**config.mk**
```make
export PLATFORM = ihp-sg13g2
export DESIGN_NAME = pipe_hazard_ctrl
export DESIGN_NICKNAME = d
export VERILOG_FILES = /design/src/rtl/pipe_hazard_pkg.sv /design/src/rtl/pipe_hazard_ctrl_md.sv /design/src/rtl/pipe_hazard_ctrl.sv
export SDC_FILE = /design/constraint.sdc
export NUM_CORES = 1
export LEC_CHECK = 0
export BUFFER_PORTS_ARGS = -buffer_cell sg13g2_buf_1
export CAP_MARGIN = 40
export CORE_MARGIN = 18
export CORE_UTILIZATION = 51
export DETAILED_ROUTE_END_ITERATION = 7
export PLACE_DENSITY = 0.77
export SYNTH_ARGS = -nofsm -noshare
export SYNTH_HDL_FRONTEND = slang
export SYNTH_SLANG_ARGS = --single-unit
```
**constraint.sdc**
```tcl
create_clock -name clk -period 1.7 [get_ports clk]
set_input_delay 0.34 -clock clk [delete_from_list [all_inputs] [get_ports clk]]
set_output_delay 0.34 -clock clk [all_outputs]
set_load 0.1 [all_outputs]
```
**src/rtl/pipe_hazard_pkg.sv**
```systemverilog
// Shared encodings for the MIPS pipeline hazard controller:
// Tuse/Tnew constants and the forwarding-select values.
package pipe_hazard_pkg;

    localparam logic [1:0] TUSE_NONE = 2'd3;

    localparam logic [1:0] FWD_D_GRF = 2'd0;
    localparam logic [1:0] FWD_D_E   = 2'd1;
    localparam logic [1:0] FWD_D_M   = 2'd2;
    localparam logic [1:0] FWD_D_W   = 2'd3;

    localparam logic [1:0] FWD_E_REG = 2'd0;
    localparam logic [1:0] FWD_E_M   = 2'd1;
    localparam logic [1:0] FWD_E_W   = 2'd2;

    localparam logic [1:0] TNEW_LINK = 2'd0;
    localparam logic [1:0] TNEW_ALU  = 2'd1;
    localparam logic [1:0] TNEW_LOAD = 2'd2;

endpackage

```
**src/rtl/pipe_hazard_ctrl_md.sv**
```systemverilog
// Busy-window sequencer for the multi-cycle mult/div unit: busy from the cycle the
// op sits in E for exactly MULT_CYCLES or DIV_CYCLES cycles.
module md_busy_tracker
    import pipe_hazard_pkg::*;
#(
    parameter int MULT_CYCLES = 5,
    parameter int DIV_CYCLES  = 10
) (
    input  logic clk,
    input  logic rst,
    input  logic e_md_start,
    input  logic e_md_div,
    output logic md_busy
);

    localparam logic [3:0] MULT_LOAD = 4'(MULT_CYCLES - 1);
    localparam logic [3:0] DIV_LOAD  = 4'(DIV_CYCLES - 1);

    logic [3:0] md_cnt;

    function automatic logic [3:0] sat_dec4(input logic [3:0] x);
        return (x == 4'd0) ? 4'd0 : x - 4'd1;
    endfunction

    always_ff @(posedge clk) begin
        if (rst) begin
            md_cnt <= 4'd0;
        end else if (e_md_start) begin
            md_cnt <= e_md_div ? DIV_LOAD : MULT_LOAD;
        end else begin
            md_cnt <= sat_dec4(md_cnt);
        end
    end

    // The E-stage cycle itself is the first busy cycle; md_cnt covers the remainder.
    assign md_busy = e_md_start | (md_cnt != 4'd0);

endmodule

```
**src/rtl/pipe_hazard_ctrl.sv**
```systemverilog
// Stall/forwarding controller for the 5-stage MIPS pipeline. Tracks E/M/W destination
// and Tnew, compares against the D-stage Tuse, and drives PC/F-D enables and D/E flush.
module pipe_hazard_ctrl
    import pipe_hazard_pkg::*;
#(
    parameter int MULT_CYCLES = 5,
    parameter int DIV_CYCLES  = 10,
    parameter int REG_AW      = 5
) (
    input  logic              clk,
    input  logic              rst,
    input  logic [REG_AW-1:0] d_rs_addr,
    input  logic [REG_AW-1:0] d_rt_addr,
    input  logic [1:0]        d_rs_tuse,
    input  logic [1:0]        d_rt_tuse,
    input  logic [REG_AW-1:0] d_wr_addr,
    input  logic [1:0]        d_tnew,
    input  logic              d_md_start,
    input  logic              d_md_div,
    input  logic              d_md_use,
    output logic              pc_en,
    output logic              fd_en,
    output logic              de_flush,
    output logic [1:0]        fwd_rs_d,
    output logic [1:0]        fwd_rt_d,
    output logic [1:0]        fwd_rs_e,
    output logic [1:0]        fwd_rt_e,
    output logic              fwd_rt_m,
    output logic              md_busy
);

    logic [REG_AW-1:0] rs_p0, rt_p0, wa_p0;
    logic [1:0]        tnew_p0;
    logic              md_start_p0, md_div_p0;
    logic [REG_AW-1:0] rt_p1, wa_p1;
    logic [1:0]        tnew_p1;
    logic [REG_AW-1:0] wa_p2;

    logic rs_stall, rt_stall, md_stall, stall;

    function automatic logic [1:0] sat_dec2(input logic [1:0] x);
        return (x == 2'd0) ? 2'd0 : x - 2'd1;
    endfunction

    // Returns {stall, fwd_select} for one D-stage source; only the nearest writer counts.
    function automatic logic [2:0] resolve_d(
        input logic [REG_AW-1:0] src,
        input logic [1:0]        tuse,
        input logic [REG_AW-1:0] wa_e,
        input logic [1:0]        tnew_e,
        input logic [REG_AW-1:0] wa_m,
        input logic [1:0]        tnew_m,
        input logic [REG_AW-1:0] wa_w
    );
        logic       st;
        logic [1:0] fw;
        st = 1'b0;
        fw = FWD_D_GRF;
        if (src != '0 && tuse != TUSE_NONE) begin
            if (src == wa_e) begin
                st = (tnew_e > tuse);
                fw = (tnew_e == TNEW_LINK) ? FWD_D_E : FWD_D_GRF;
            end else if (src == wa_m) begin
                st = (tnew_m > tuse);
                fw = (tnew_m == TNEW_LINK) ? FWD_D_M : FWD_D_GRF;
            end else if (src == wa_w) begin
                fw = FWD_D_W;
            end
        end
        return {st, fw};
    endfunction

    function automatic logic [1:0] resolve_e(
        input logic [REG_AW-1:0] src,
        input logic [REG_AW-1:0] wa_m,
        input logic [1:0]        tnew_m,
        input logic [REG_AW-1:0] wa_w
    );
        if (src != '0 && src == wa_m && tnew_m == TNEW_LINK) return FWD_E_M;
        if (src != '0 && src == wa_w) return FWD_E_W;
        return FWD_E_REG;
    endfunction

    // D -> E boundary: load the D fields, or a bubble while stalled
    always_ff @(posedge clk) begin
        if (rst) begin
            rs_p0       <= '0;
            rt_p0       <= '0;
            wa_p0       <= '0;
            tnew_p0     <= 2'd0;
            md_start_p0 <= 1'b0;
            md_div_p0   <= 1'b0;
        end else if (stall) begin
            rs_p0       <= '0;
            rt_p0       <= '0;
            wa_p0       <= '0;
            tnew_p0     <= 2'd0;
            md_start_p0 <= 1'b0;
            md_div_p0   <= 1'b0;
        end else begin
            rs_p0       <= d_rs_addr;
            rt_p0       <= d_rt_addr;
            wa_p0       <= d_wr_addr;
            tnew_p0     <= d_tnew;
            md_start_p0 <= d_md_start;
            md_div_p0   <= d_md_div;
        end
    end

    // E -> M -> W boundaries: advance every cycle, Tnew counting down to zero
    always_ff @(posedge clk) begin
        if (rst) begin
            rt_p1   <= '0;
            wa_p1   <= '0;
            tnew_p1 <= 2'd0;
            wa_p2   <= '0;
        end else begin
            rt_p1   <= rt_p0;
            wa_p1   <= wa_p0;
            tnew_p1 <= sat_dec2(tnew_p0);
            wa_p2   <= wa_p1;
        end
    end

    md_busy_tracker #(
        .MULT_CYCLES(MULT_CYCLES),
        .DIV_CYCLES (DIV_CYCLES)
    ) u_md (
        .clk       (clk),
        .rst       (rst),
        .e_md_start(md_start_p0),
        .e_md_div  (md_div_p0),
        .md_busy   (md_busy)
    );

    assign {rs_stall, fwd_rs_d} = resolve_d(d_rs_addr, d_rs_tuse, wa_p0, tnew_p0,
                                            wa_p1, tnew_p1, wa_p2);
    assign {rt_stall, fwd_rt_d} = resolve_d(d_rt_addr, d_rt_tuse, wa_p0, tnew_p0,
                                            wa_p1, tnew_p1, wa_p2);

    assign md_stall = (d_md_use | d_md_start) & md_busy;
    assign stall    = rs_stall | rt_stall | md_stall;
    assign pc_en    = ~stall;
    assign fd_en    = ~stall;
    assign de_flush = stall;

    assign fwd_rs_e = resolve_e(rs_p0, wa_p1, tnew_p1, wa_p2);
    assign fwd_rt_e = resolve_e(rt_p0, wa_p1, tnew_p1, wa_p2);
    assign fwd_rt_m = (rt_p1 != '0) && (rt_p1 == wa_p2);

endmodule

```
==> reports/metrics.cfg, run 1 <==
[critical_path]
crit_fanout = 3
cp-start-kind = input port
critical_path_class = in -> out
cp-end-kind = output port
cp.arrival_ps = 1330
required_ps = 1360

[place]
dp.cells = 389
hpwl_um = 7436
gp_congestion = 0.5038
placement.io_buffers = 38

[cells_and_area]
fin_nets = 444
layout-drive-gt1-share_pct = 17.30
final_cells = 422
layout_common_cells = 77 x buf_1, 40 x tiehi, 36 x nor2b_1
final_core_util_pct = 66.28
area_growth_pct = 25.83
n_antenna_cell = 0
mostFrequentLayoutCell = buf_1

[clock_tree]
clk_pin_slew_ps = 40
clk_latency_ps = 230
root_buffer = buf_4
numCtsBuffers = 9
clock_path_buffers = 2
clock-sinks = 40
htree_levels = 3
cts_tree = built

[grt]
antenna_found_initial = 0
grt_overflow_total = 0
grtUsageTotal_pct = 7.474
grt_pass1_vias = 2398
grt_max_degree = 9
grt_pass1_wl_um = 14720

[routing]
wl_per_cell_um = 22.89
wl_um = 9660
num_vias = 2408
first_pass_iters = 4
drtAntennaViolNets = 0
drtIter0Drc = 105
drt-vias-per-instance = 5.706
drc = 0

[synth]
synth.avg_cell_area_um2 = 16.70
synth_warnings = 1
postSynthRegisterBits = 40
synth_area_leaders = dfrbpq_1 41%, xor2_1 9.3%, nor2b_1 7.0%
synth_cell_types = 35
synth-seq-area-share_pct = 40.60
dominantRegCellSynth = dfrbpq_1
synth_cells = 289
synth_top_area_cell = dfrbpq_1
syn_area_mm2 = 0.004826
synth_top_area_share_pct = 40.60

[die]
die_h_um = 133.3
coreArea_mm2 = 0.009163
io_pins = 39
tapCellCount = 0
die_x_um = 133.3
row_count = 25
start_util_pct = 52.67
dieArea_mm2 = 0.01776

[timing]
setup-violations-final = 0
finalCritPeriodShare_pct = 98.26
slew_viol_final = 0
tightestPinTransition_ps = 417.9
holdWs_ps = 298.0
drv_fanout = 0
max_slew_margin_pct = 83.33
fmax_ghz = 0.5987
rsz0062_at_grt = yes
period_needed_ps = 1670
hold_violations = 0
setup_tns_ps = 0
clock_skew_ps = 6.368

[power_and_ir_drop]
pwr_density_cell_mw_per_mm2 = 405.5
ir_drop_uv = 2927
p_total_mw = 2.462
p_leak_nw = 232.3

[hold_path]
hold_class = reg -> reg

[job]
maxCapViolations = 0

[outcome]
status = complete, no violations

-- synthesized netlist by cell type, types with 3 or more instances --
library cell,instances
nand2_1,8
a21oi_1,6
nor4_1,7
or4_1,4
xor2_1,31
nor2_1,11
dfrbpq_1,40
o21ai_1,5
a221oi_1,22
buf_1,6
nor3_1,11
and2_1,5
nand2b_1,6
xnor2_1,23
nand3b_1,21
nor2b_1,37
buf_8,3
inv_1,5
nand4_1,4
buf_2,5
buf_4,5
nand3_1,6
-- report_power, final --
group | switching (mW) | total, mW | internal (mW)
combinational | 0.367 | 0.605 | 0.239
sequential | 0.0471 | 1.40 | 1.35
clock | 0.223 | 0.457 | 0.234
-- final timing paths --
check,from,to,slack (ps),cells after the start
worst max-delay path,d_rt_addr[4],pc_en,30,8
worst min-delay path,md_div_p0,u_md.md_cnt[3],300,2
worst max register to register,u_md.md_cnt[1],rs_p0[2],150,7
worst min register to register,md_div_p0,u_md.md_cnt[3],300,2
-- metrics by stage --
stage,setup WS (ps),area [µm²]
2_1_floorplan,-437.1,5193
3_3_place_gp,-1.138,5650
3_5_place_dp,-2.491,5650
4_1_cts,6.873,5853
5_1_grt,-28.27,6073
6_report,29.61,6073
-- critical path, cell delays in order --
cell and delay [ps]:
buf_1 100, buf_2 110, or4_1 200, o21ai_1 150, a221oi_1 80, buf_2 120, nor2b_2 90, buf_8 130
-- final cells by class --
cell class                 instances  area (µm²)
timing repair buffer              98       910.8
fill                             439        3090
clock buffer                      15       174.2
tie                               40       290.3
sequential                        40        1983
inverter                           5       27.22
multi-input combinational        224        2687
-- cells by family (layout without fill, tap and decap cells) --
group | count (synthesis) | in the layout | share of synthesized area [%]
buffers and inverters | 24 | 118 | 5.376
AND/OR/NAND/NOR | 133 | 133 | 27.82
AO/OA/AOI/OAI | 36 | 36 | 9.435
XOR/XNOR | 54 | 54 | 16.24
other | 1 | 40 | 0.1504
flip-flops | 40 | 40 | 40.60
multiplexers | 1 | 1 | 0.3759
-- layer usage --
layer   vias up  wire length [µm]  track usage [%]  share of wire, %
Metal5        -                 8                0             0.083
Metal4        4               390           0.3467               4.0
Metal3       80              4113            11.55                43
Metal2     1056              5149            18.96                53
Metal1     1268                 -                -                 -
-- timing repair --
action                     in CTS  in global routing
hold buffers                    0                  0
resized for setup               7                 22
setup buffers                   1                 17
pin swaps                       1                 15
setup endpoints to repair       8                  8
-- sequential cells by signal (all words and copies together) (netlist names) --
register	count
rs_p0	5
wa_p1	5
wa_p2	5
wa_p0	5
rt_p1	5
tnew_p1	2
tnew_p0	2
rt_p0	5
md_start_p0	1
u_md.md_cnt	4
md_div_p0	1
Power figures use the tool's default switching activity.
==> run 2, diff against run 1 <==
--- a/config.mk
+++ b/config.mk
@@ -11,6 +11,7 @@
 export CORE_UTILIZATION = 51
 export DETAILED_ROUTE_END_ITERATION = 7
 export PLACE_DENSITY = 0.77
+export SETUP_SLACK_MARGIN = 0.4
 export SYNTH_ARGS = -nofsm -noshare
 export SYNTH_HDL_FRONTEND = slang
 export SYNTH_SLANG_ARGS = --single-unit
==> run 2 against run 1 <==
Effect of this change:
- first-iteration DRC count increased by 82%
- clock power increased by 3%
- global-route usage increased by 0.94 points
- design area increased by 15%
- sequential share of layout area decreased by 4.1 points
- combinational power increased by 23%
- fmax decreased by 0.60%
- clock-buffer cell count increased by 1
- die area unchanged
- worst hold slack improved by 4.7 ps
- register-to-register slack improved by 190 ps
- non-clock buffer count increased by 33
- critical path type unchanged
- largest power group unchanged
- highest routed layer is now Metal4
==> reports/metrics.cfg, run 2 (synthesis results as in run 1) <==
[outcome]
status = complete, no violations  ; unchanged

[critical_path]
required_ps = 1360  ; about the same
critical_path_class = in -> out  ; unchanged
cp-start-kind = input port  ; unchanged
crit_fanout = 3  ; unchanged
cp.arrival_ps = 1340  ; was 1330 ps
cp-end-kind = output port  ; unchanged

[grt]
grt_pass1_wl_um = 16460  ; was 14720 µm
grt_pass1_vias = 2526  ; was 2398
antenna_found_initial = 0  ; unchanged
grtUsageTotal_pct = 8.417  ; was 7.474%
grt_max_degree = 9  ; unchanged
grt_overflow_total = 0  ; unchanged

[die]
dieArea_mm2 = 0.01776  ; unchanged
tapCellCount = 0  ; unchanged
io_pins = 39  ; unchanged
coreArea_mm2 = 0.009163  ; unchanged
row_count = 25  ; unchanged
start_util_pct = 52.67  ; unchanged
die_x_um = 133.3  ; unchanged
die_h_um = 133.3  ; unchanged

[timing]
period_needed_ps = 1680  ; was 1670 ps
setup_tns_ps = 0  ; unchanged
fmax_ghz = 0.5951  ; was 0.5987 GHz
slew_viol_final = 0  ; unchanged
rsz0062_at_grt = yes  ; unchanged
drv_fanout = 0  ; unchanged
tightestPinTransition_ps = 216.2  ; was 417.9 ps
max_slew_margin_pct = 91.38  ; was 83.33%
setup-violations-final = 0  ; unchanged
finalCritPeriodShare_pct = 98.85  ; was 98.26%
clock_skew_ps = 6.005  ; was 6.368 ps
setup_slack_ps = 19.57  ; was 29.61 ps
hold_violations = 0  ; unchanged

[routing]
first_pass_iters = 4  ; unchanged
drtIter0Drc = 191  ; was 105
num_vias = 2603  ; was 2408
wl_um = 11530  ; was 9660 µm
drt-vias-per-instance = 5.708  ; was 5.706
drc = 0  ; unchanged
wl_per_cell_um = 25.29  ; was 22.89 µm
drtAntennaViolNets = 0  ; unchanged

[clock_tree]
cts_tree = built  ; unchanged
numCtsBuffers = 9  ; unchanged
clock-sinks = 40  ; unchanged
clock_path_buffers = 2  ; unchanged
root_buffer = buf_4  ; unchanged
clk_latency_ps = 230  ; about the same
clk_pin_slew_ps = 50  ; was 40 ps
htree_levels = 3  ; unchanged
hold_buffers = 0  ; unchanged

[cells_and_area]
fin_nets = 477  ; was 444
area_growth_pct = 44.85  ; was 25.83%
n_antenna_cell = 0  ; unchanged
final_cells = 456  ; was 422
mostFrequentLayoutCell = buf_1  ; unchanged
layout-drive-gt1-share_pct = 28.07  ; was 17.30%
layout_common_cells = 73 x buf_1, 40 x tiehi, 31 x xor2_1  ; was 77 x buf_1, 40 x tiehi, 36 x nor2b_1

[hold_path]
hold_class = reg -> reg  ; unchanged

[job]
maxCapViolations = 0  ; unchanged

[power_and_ir_drop]
ir_drop_uv = 3318  ; was 2927 µV
pwr_density_cell_mw_per_mm2 = 375.1  ; was 405.5 mW/mm²
p_leak_nw = 203.8  ; was 232.3 nW

[place]
placement.io_buffers = 38  ; unchanged
hpwl_um = 7600  ; was 7436 µm
dp.cells = 395  ; was 389
post-place-ws_ps = -41.56  ; was -2.491 ps
gp_congestion = 0.5066  ; was 0.5038

## run 2: cell types whose count changed in the layout (fill, tap and decap cells not counted), moves of 2 or more
cell | previous run | this run
and2_1 | 4 | 2
and2_2 | 1 | 3
buf_1 | 77 | 73
buf_16 | 0 | 7
buf_2 | 16 | 25
buf_4 | 10 | 12
buf_8 | 10 | 30
dfrbpq_1 | 27 | 20
dfrbpq_2 | 13 | 20
nor2b_1 | 36 | 29
nor2b_2 | 3 | 10
## run 2: worst paths after layout
path | startpoint | to | slack, ps | cells past startpoint
max | d_rs_addr[4] | fd_en | 20 | 7
min | wa_p0[4] | wa_p1[4] | 300 | 1
max reg2reg | wa_p1[3] | tnew_p0[1] | 340 | 10
min reg2reg | wa_p0[4] | wa_p1[4] | 300 | 1
## run 2: area by class of cell
type	count	area [µm²]
clock buffer	16	181.4
fill	364	2172
inverter	5	27.22
multi-input combinational	224	2722
sequential	40	1996
tie	40	290.3
timing repair buffer	131	1774
## run 2: power by group
group / switching, mW / internal [mW]
clock network: 0.229 / 0.240
logic: 0.403 / 0.344
registers: 0.0492 / 1.36
total: 0.681 / 1.94
## run 2: stage by stage
stage	total power, mW	cell area (µm²)	hold slack (ps)	utilization [%]
after floorplan	1.854	5231	262.7	-
after global placement	1.987	5734	291.8	62.57
after detailed placement	1.998	5734	298.9	62.57
after CTS	2.544	6419	309.7	70.06
after global routing	2.721	6991	316.5	76.30
final	2.622	6991	302.6	76.30
## run 2: critical path, cell delays in order
cell and delay [ps]:
buf_2 70, or4_1 200, o21ai_1 150, a21oi_2 70, a221oi_1 180, nor2b_2 200
buf_8 130
## run 2: metal layers
metal,wire length [µm],GRT usage (%),vias up
Metal2,6397,22.67,1164
Metal1,-,-,1335
Metal5,0,0,-
Metal3,4483,12.15,104
Metal4,650,0.2133,0
## run 2: what timing repair did
action	in CTS	in global routing
gates resized for setup	64	54
setup buffers	26	19
pin swaps	24	39
setup endpoints to repair	31	32
==> run 3, diff against run 2 <==
--- a/config.mk
+++ b/config.mk
@@ -9,6 +9,7 @@
 export CAP_MARGIN = 40
 export CORE_MARGIN = 18
 export CORE_UTILIZATION = 51
+export CTS_BUF_LIST = sg13g2_buf_4 sg13g2_buf_8
 export DETAILED_ROUTE_END_ITERATION = 7
 export PLACE_DENSITY = 0.77
 export SETUP_SLACK_MARGIN = 0.4
==> run 3 against run 2 <==
Effect of this change:
- fmax rose by 0.28%
- sequential power barely moved
- wire length rose by 4.9%
- clock-buffer cell count fell by 7
- worst hold slack improved by 1.2 ps
- final cell count did not move
- power fell by 0.46%
==> reports/metrics.cfg, run 3 (synthesis results as in run 1) <==
[critical_path]
r2r-start = wa_p1[2]  ; was wa_p1[3]
critical_path_class = in -> out  ; unchanged
cp.arrival_ps = 1340  ; about the same
crit_fanout = 4  ; was 3
rrSetupSlack_ps = 310  ; was 340 ps
cp-start-kind = input port  ; unchanged
crit_path_start = d_rt_addr[4]  ; was d_rs_addr[4]
r2r_cells = 10  ; unchanged
required_ps = 1360  ; about the same
cp-end-kind = output port  ; unchanged

[timing]
fmax_ghz = 0.5967  ; was 0.5951 GHz
tightestPinTransition_ps = 222.3  ; was 216.2 ps
finalCritPeriodShare_pct = 98.57  ; was 98.85%
period_needed_ps = 1676  ; was 1680 ps
drv_fanout = 0  ; unchanged
rsz0062_at_grt = yes  ; unchanged
clock_skew_ps = 5.754  ; was 6.005 ps
setup-violations-final = 0  ; unchanged
max_slew_margin_pct = 91.13  ; was 91.38%
hold_violations = 0  ; unchanged
setup_slack_ps = 24.25  ; was 19.57 ps
slew_viol_final = 0  ; unchanged
holdWs_ps = 303.8  ; was 302.6 ps

[power_and_ir_drop]
ir_drop_uv = 3875  ; was 3318 µV
pwr_density_cell_mw_per_mm2 = 369.4  ; was 375.1 mW/mm²
p_leak_nw = 202.2  ; was 203.8 nW

[cells_and_area]
mostFrequentLayoutCell = buf_1  ; unchanged
area_growth_pct = 46.39  ; was 44.85%
n_antenna_cell = 0  ; unchanged
fin_nets = 477  ; unchanged
layout_common_cells = 64 x buf_1, 40 x tiehi, 31 x xor2_1, 31 x buf_8, 29 x nor2b_1  ; was 73 x buf_1, 40 x tiehi, 31 x xor2_1
layout-drive-gt1-share_pct = 29.39  ; was 28.07%

[hold_path]
hold_class = reg -> reg  ; unchanged
hold_start = rt_p0[3]  ; was wa_p0[4]
hold_depth = 1  ; unchanged

[routing]
wl_metal4_um = 1176  ; was 650 µm
drt-metal2-wl_um = 6392  ; was 6397 µm
drtIter0Drc = 259  ; was 191
wl_per_cell_um = 26.52  ; was 25.29 µm
drc = 0  ; unchanged
num_vias = 2705  ; was 2603
wl_metal3_um = 4523  ; was 4483 µm
wl_um = 12090  ; was 11530 µm
drtAntennaViolNets = 0  ; unchanged
first_pass_iters = 4  ; unchanged
drt-vias-per-instance = 5.932  ; was 5.708

[clock_tree]
clock-sinks = 40  ; unchanged
clk_pin_slew_ps = 50  ; about the same
cts_tree = built  ; unchanged
root_buffer = buf_4  ; unchanged
clock_path_buffers = 2  ; unchanged
clk_latency_ps = 230  ; about the same
hold_buffers = 0  ; unchanged
numCtsBuffers = 9  ; unchanged
htree_levels = 3  ; unchanged

[grt]
antenna_found_initial = 0  ; unchanged
grt_max_degree = 9  ; unchanged
grt_pass1_wl_um = 16600  ; was 16460 µm
grt_pass1_vias = 2522  ; was 2526
grt_overflow_total = 0  ; unchanged
grtUsageTotal_pct = 8.457  ; was 8.417%

[die]
die_h_um = 133.3  ; unchanged
tapCellCount = 0  ; unchanged
coreArea_mm2 = 0.009163  ; unchanged
dieArea_mm2 = 0.01776  ; unchanged
start_util_pct = 52.67  ; unchanged
row_count = 25  ; unchanged
io_pins = 39  ; unchanged
die_x_um = 133.3  ; unchanged

[place]
gp_congestion = 0.5066  ; unchanged
placement.io_buffers = 38  ; unchanged
hpwl_um = 7600  ; unchanged
post-place-ws_ps = -41.56  ; unchanged

[outcome]
status = complete, no violations  ; unchanged

[job]
maxCapViolations = 0  ; unchanged

run 3: changes by cell type in the layout (fill, tap and decap cells not counted), moves of 2 or more:
| cell | delta |
|---|---|
| inv_1 | +7 |
| buf_1 | -9 |
| dfrbpq_1 | -2 |
| dfrbpq_2 | +2 |
| buf_2 | -2 |
| buf_4 | +2 |
run 3: what timing repair did:
item	CTS	global route
resized for setup	66	65
setup buffers	25	20
pin swaps	24	40
setup endpoints to repair	31	32
run 3: critical path, cell delays in order:
cell,delay (ps)
buf_2,90
buf_1,100
or4_1,210
o21ai_1,150
a221oi_1,80
buf_2,120
nor2b_2,100
buf_8,140
run 3: layout make-up:
class / count / area, µm²
clock inverters: 7 / 38.10
repair buffers: 131 / 1840
inverters: 5 / 27.22
tie cells: 40 / 290.3
fillers: 357 / 2097
flip-flops and latches: 40 / 1999
clock buffers: 9 / 130.6
multi-input cells: 224 / 2740
run 3: worst paths after layout:
path                   end
setup / recovery     fd_en
hold / removal    rt_p1[3]
setup reg to reg  rt_p0[4]
hold reg to reg   rt_p1[3]
run 3: stage by stage:
| step | setup TNS [ps] | instance area [µm²] | std cells | power [mW] | utilization (%) |
|---|---|---|---|---|---|
| 6_report | 0 | 7065 | 456 | 2.610 | 77.11 |
| 5_1_grt | -218.7 | 7065 | 456 | 2.705 | 77.11 |
| 4_1_cts | 0 | 6423 | 436 | 2.514 | 70.10 |
| 3_5_place_dp | -333.7 | 5734 | 395 | 1.998 | 62.57 |
| 3_3_place_gp | -241.0 | 5734 | 395 | 1.987 | 62.57 |
| 2_1_floorplan | -1555 | 5231 | 328 | 1.854 | - |
run 3: per-layer routing:
metal	track usage (%)	part of all wire (%)	vias up
Metal1	-	-	1342
Metal2	23.07	53	1207
Metal3	12.01	37	156
Metal4	0.1867	9.7	0
Metal5	0	0	-
run 3: where the power goes:
group	total [mW]	switching (mW)	internal (mW)
clock network	0.440	0.233	0.207
registers	1.41	0.0515	1.36
logic	0.761	0.406	0.355
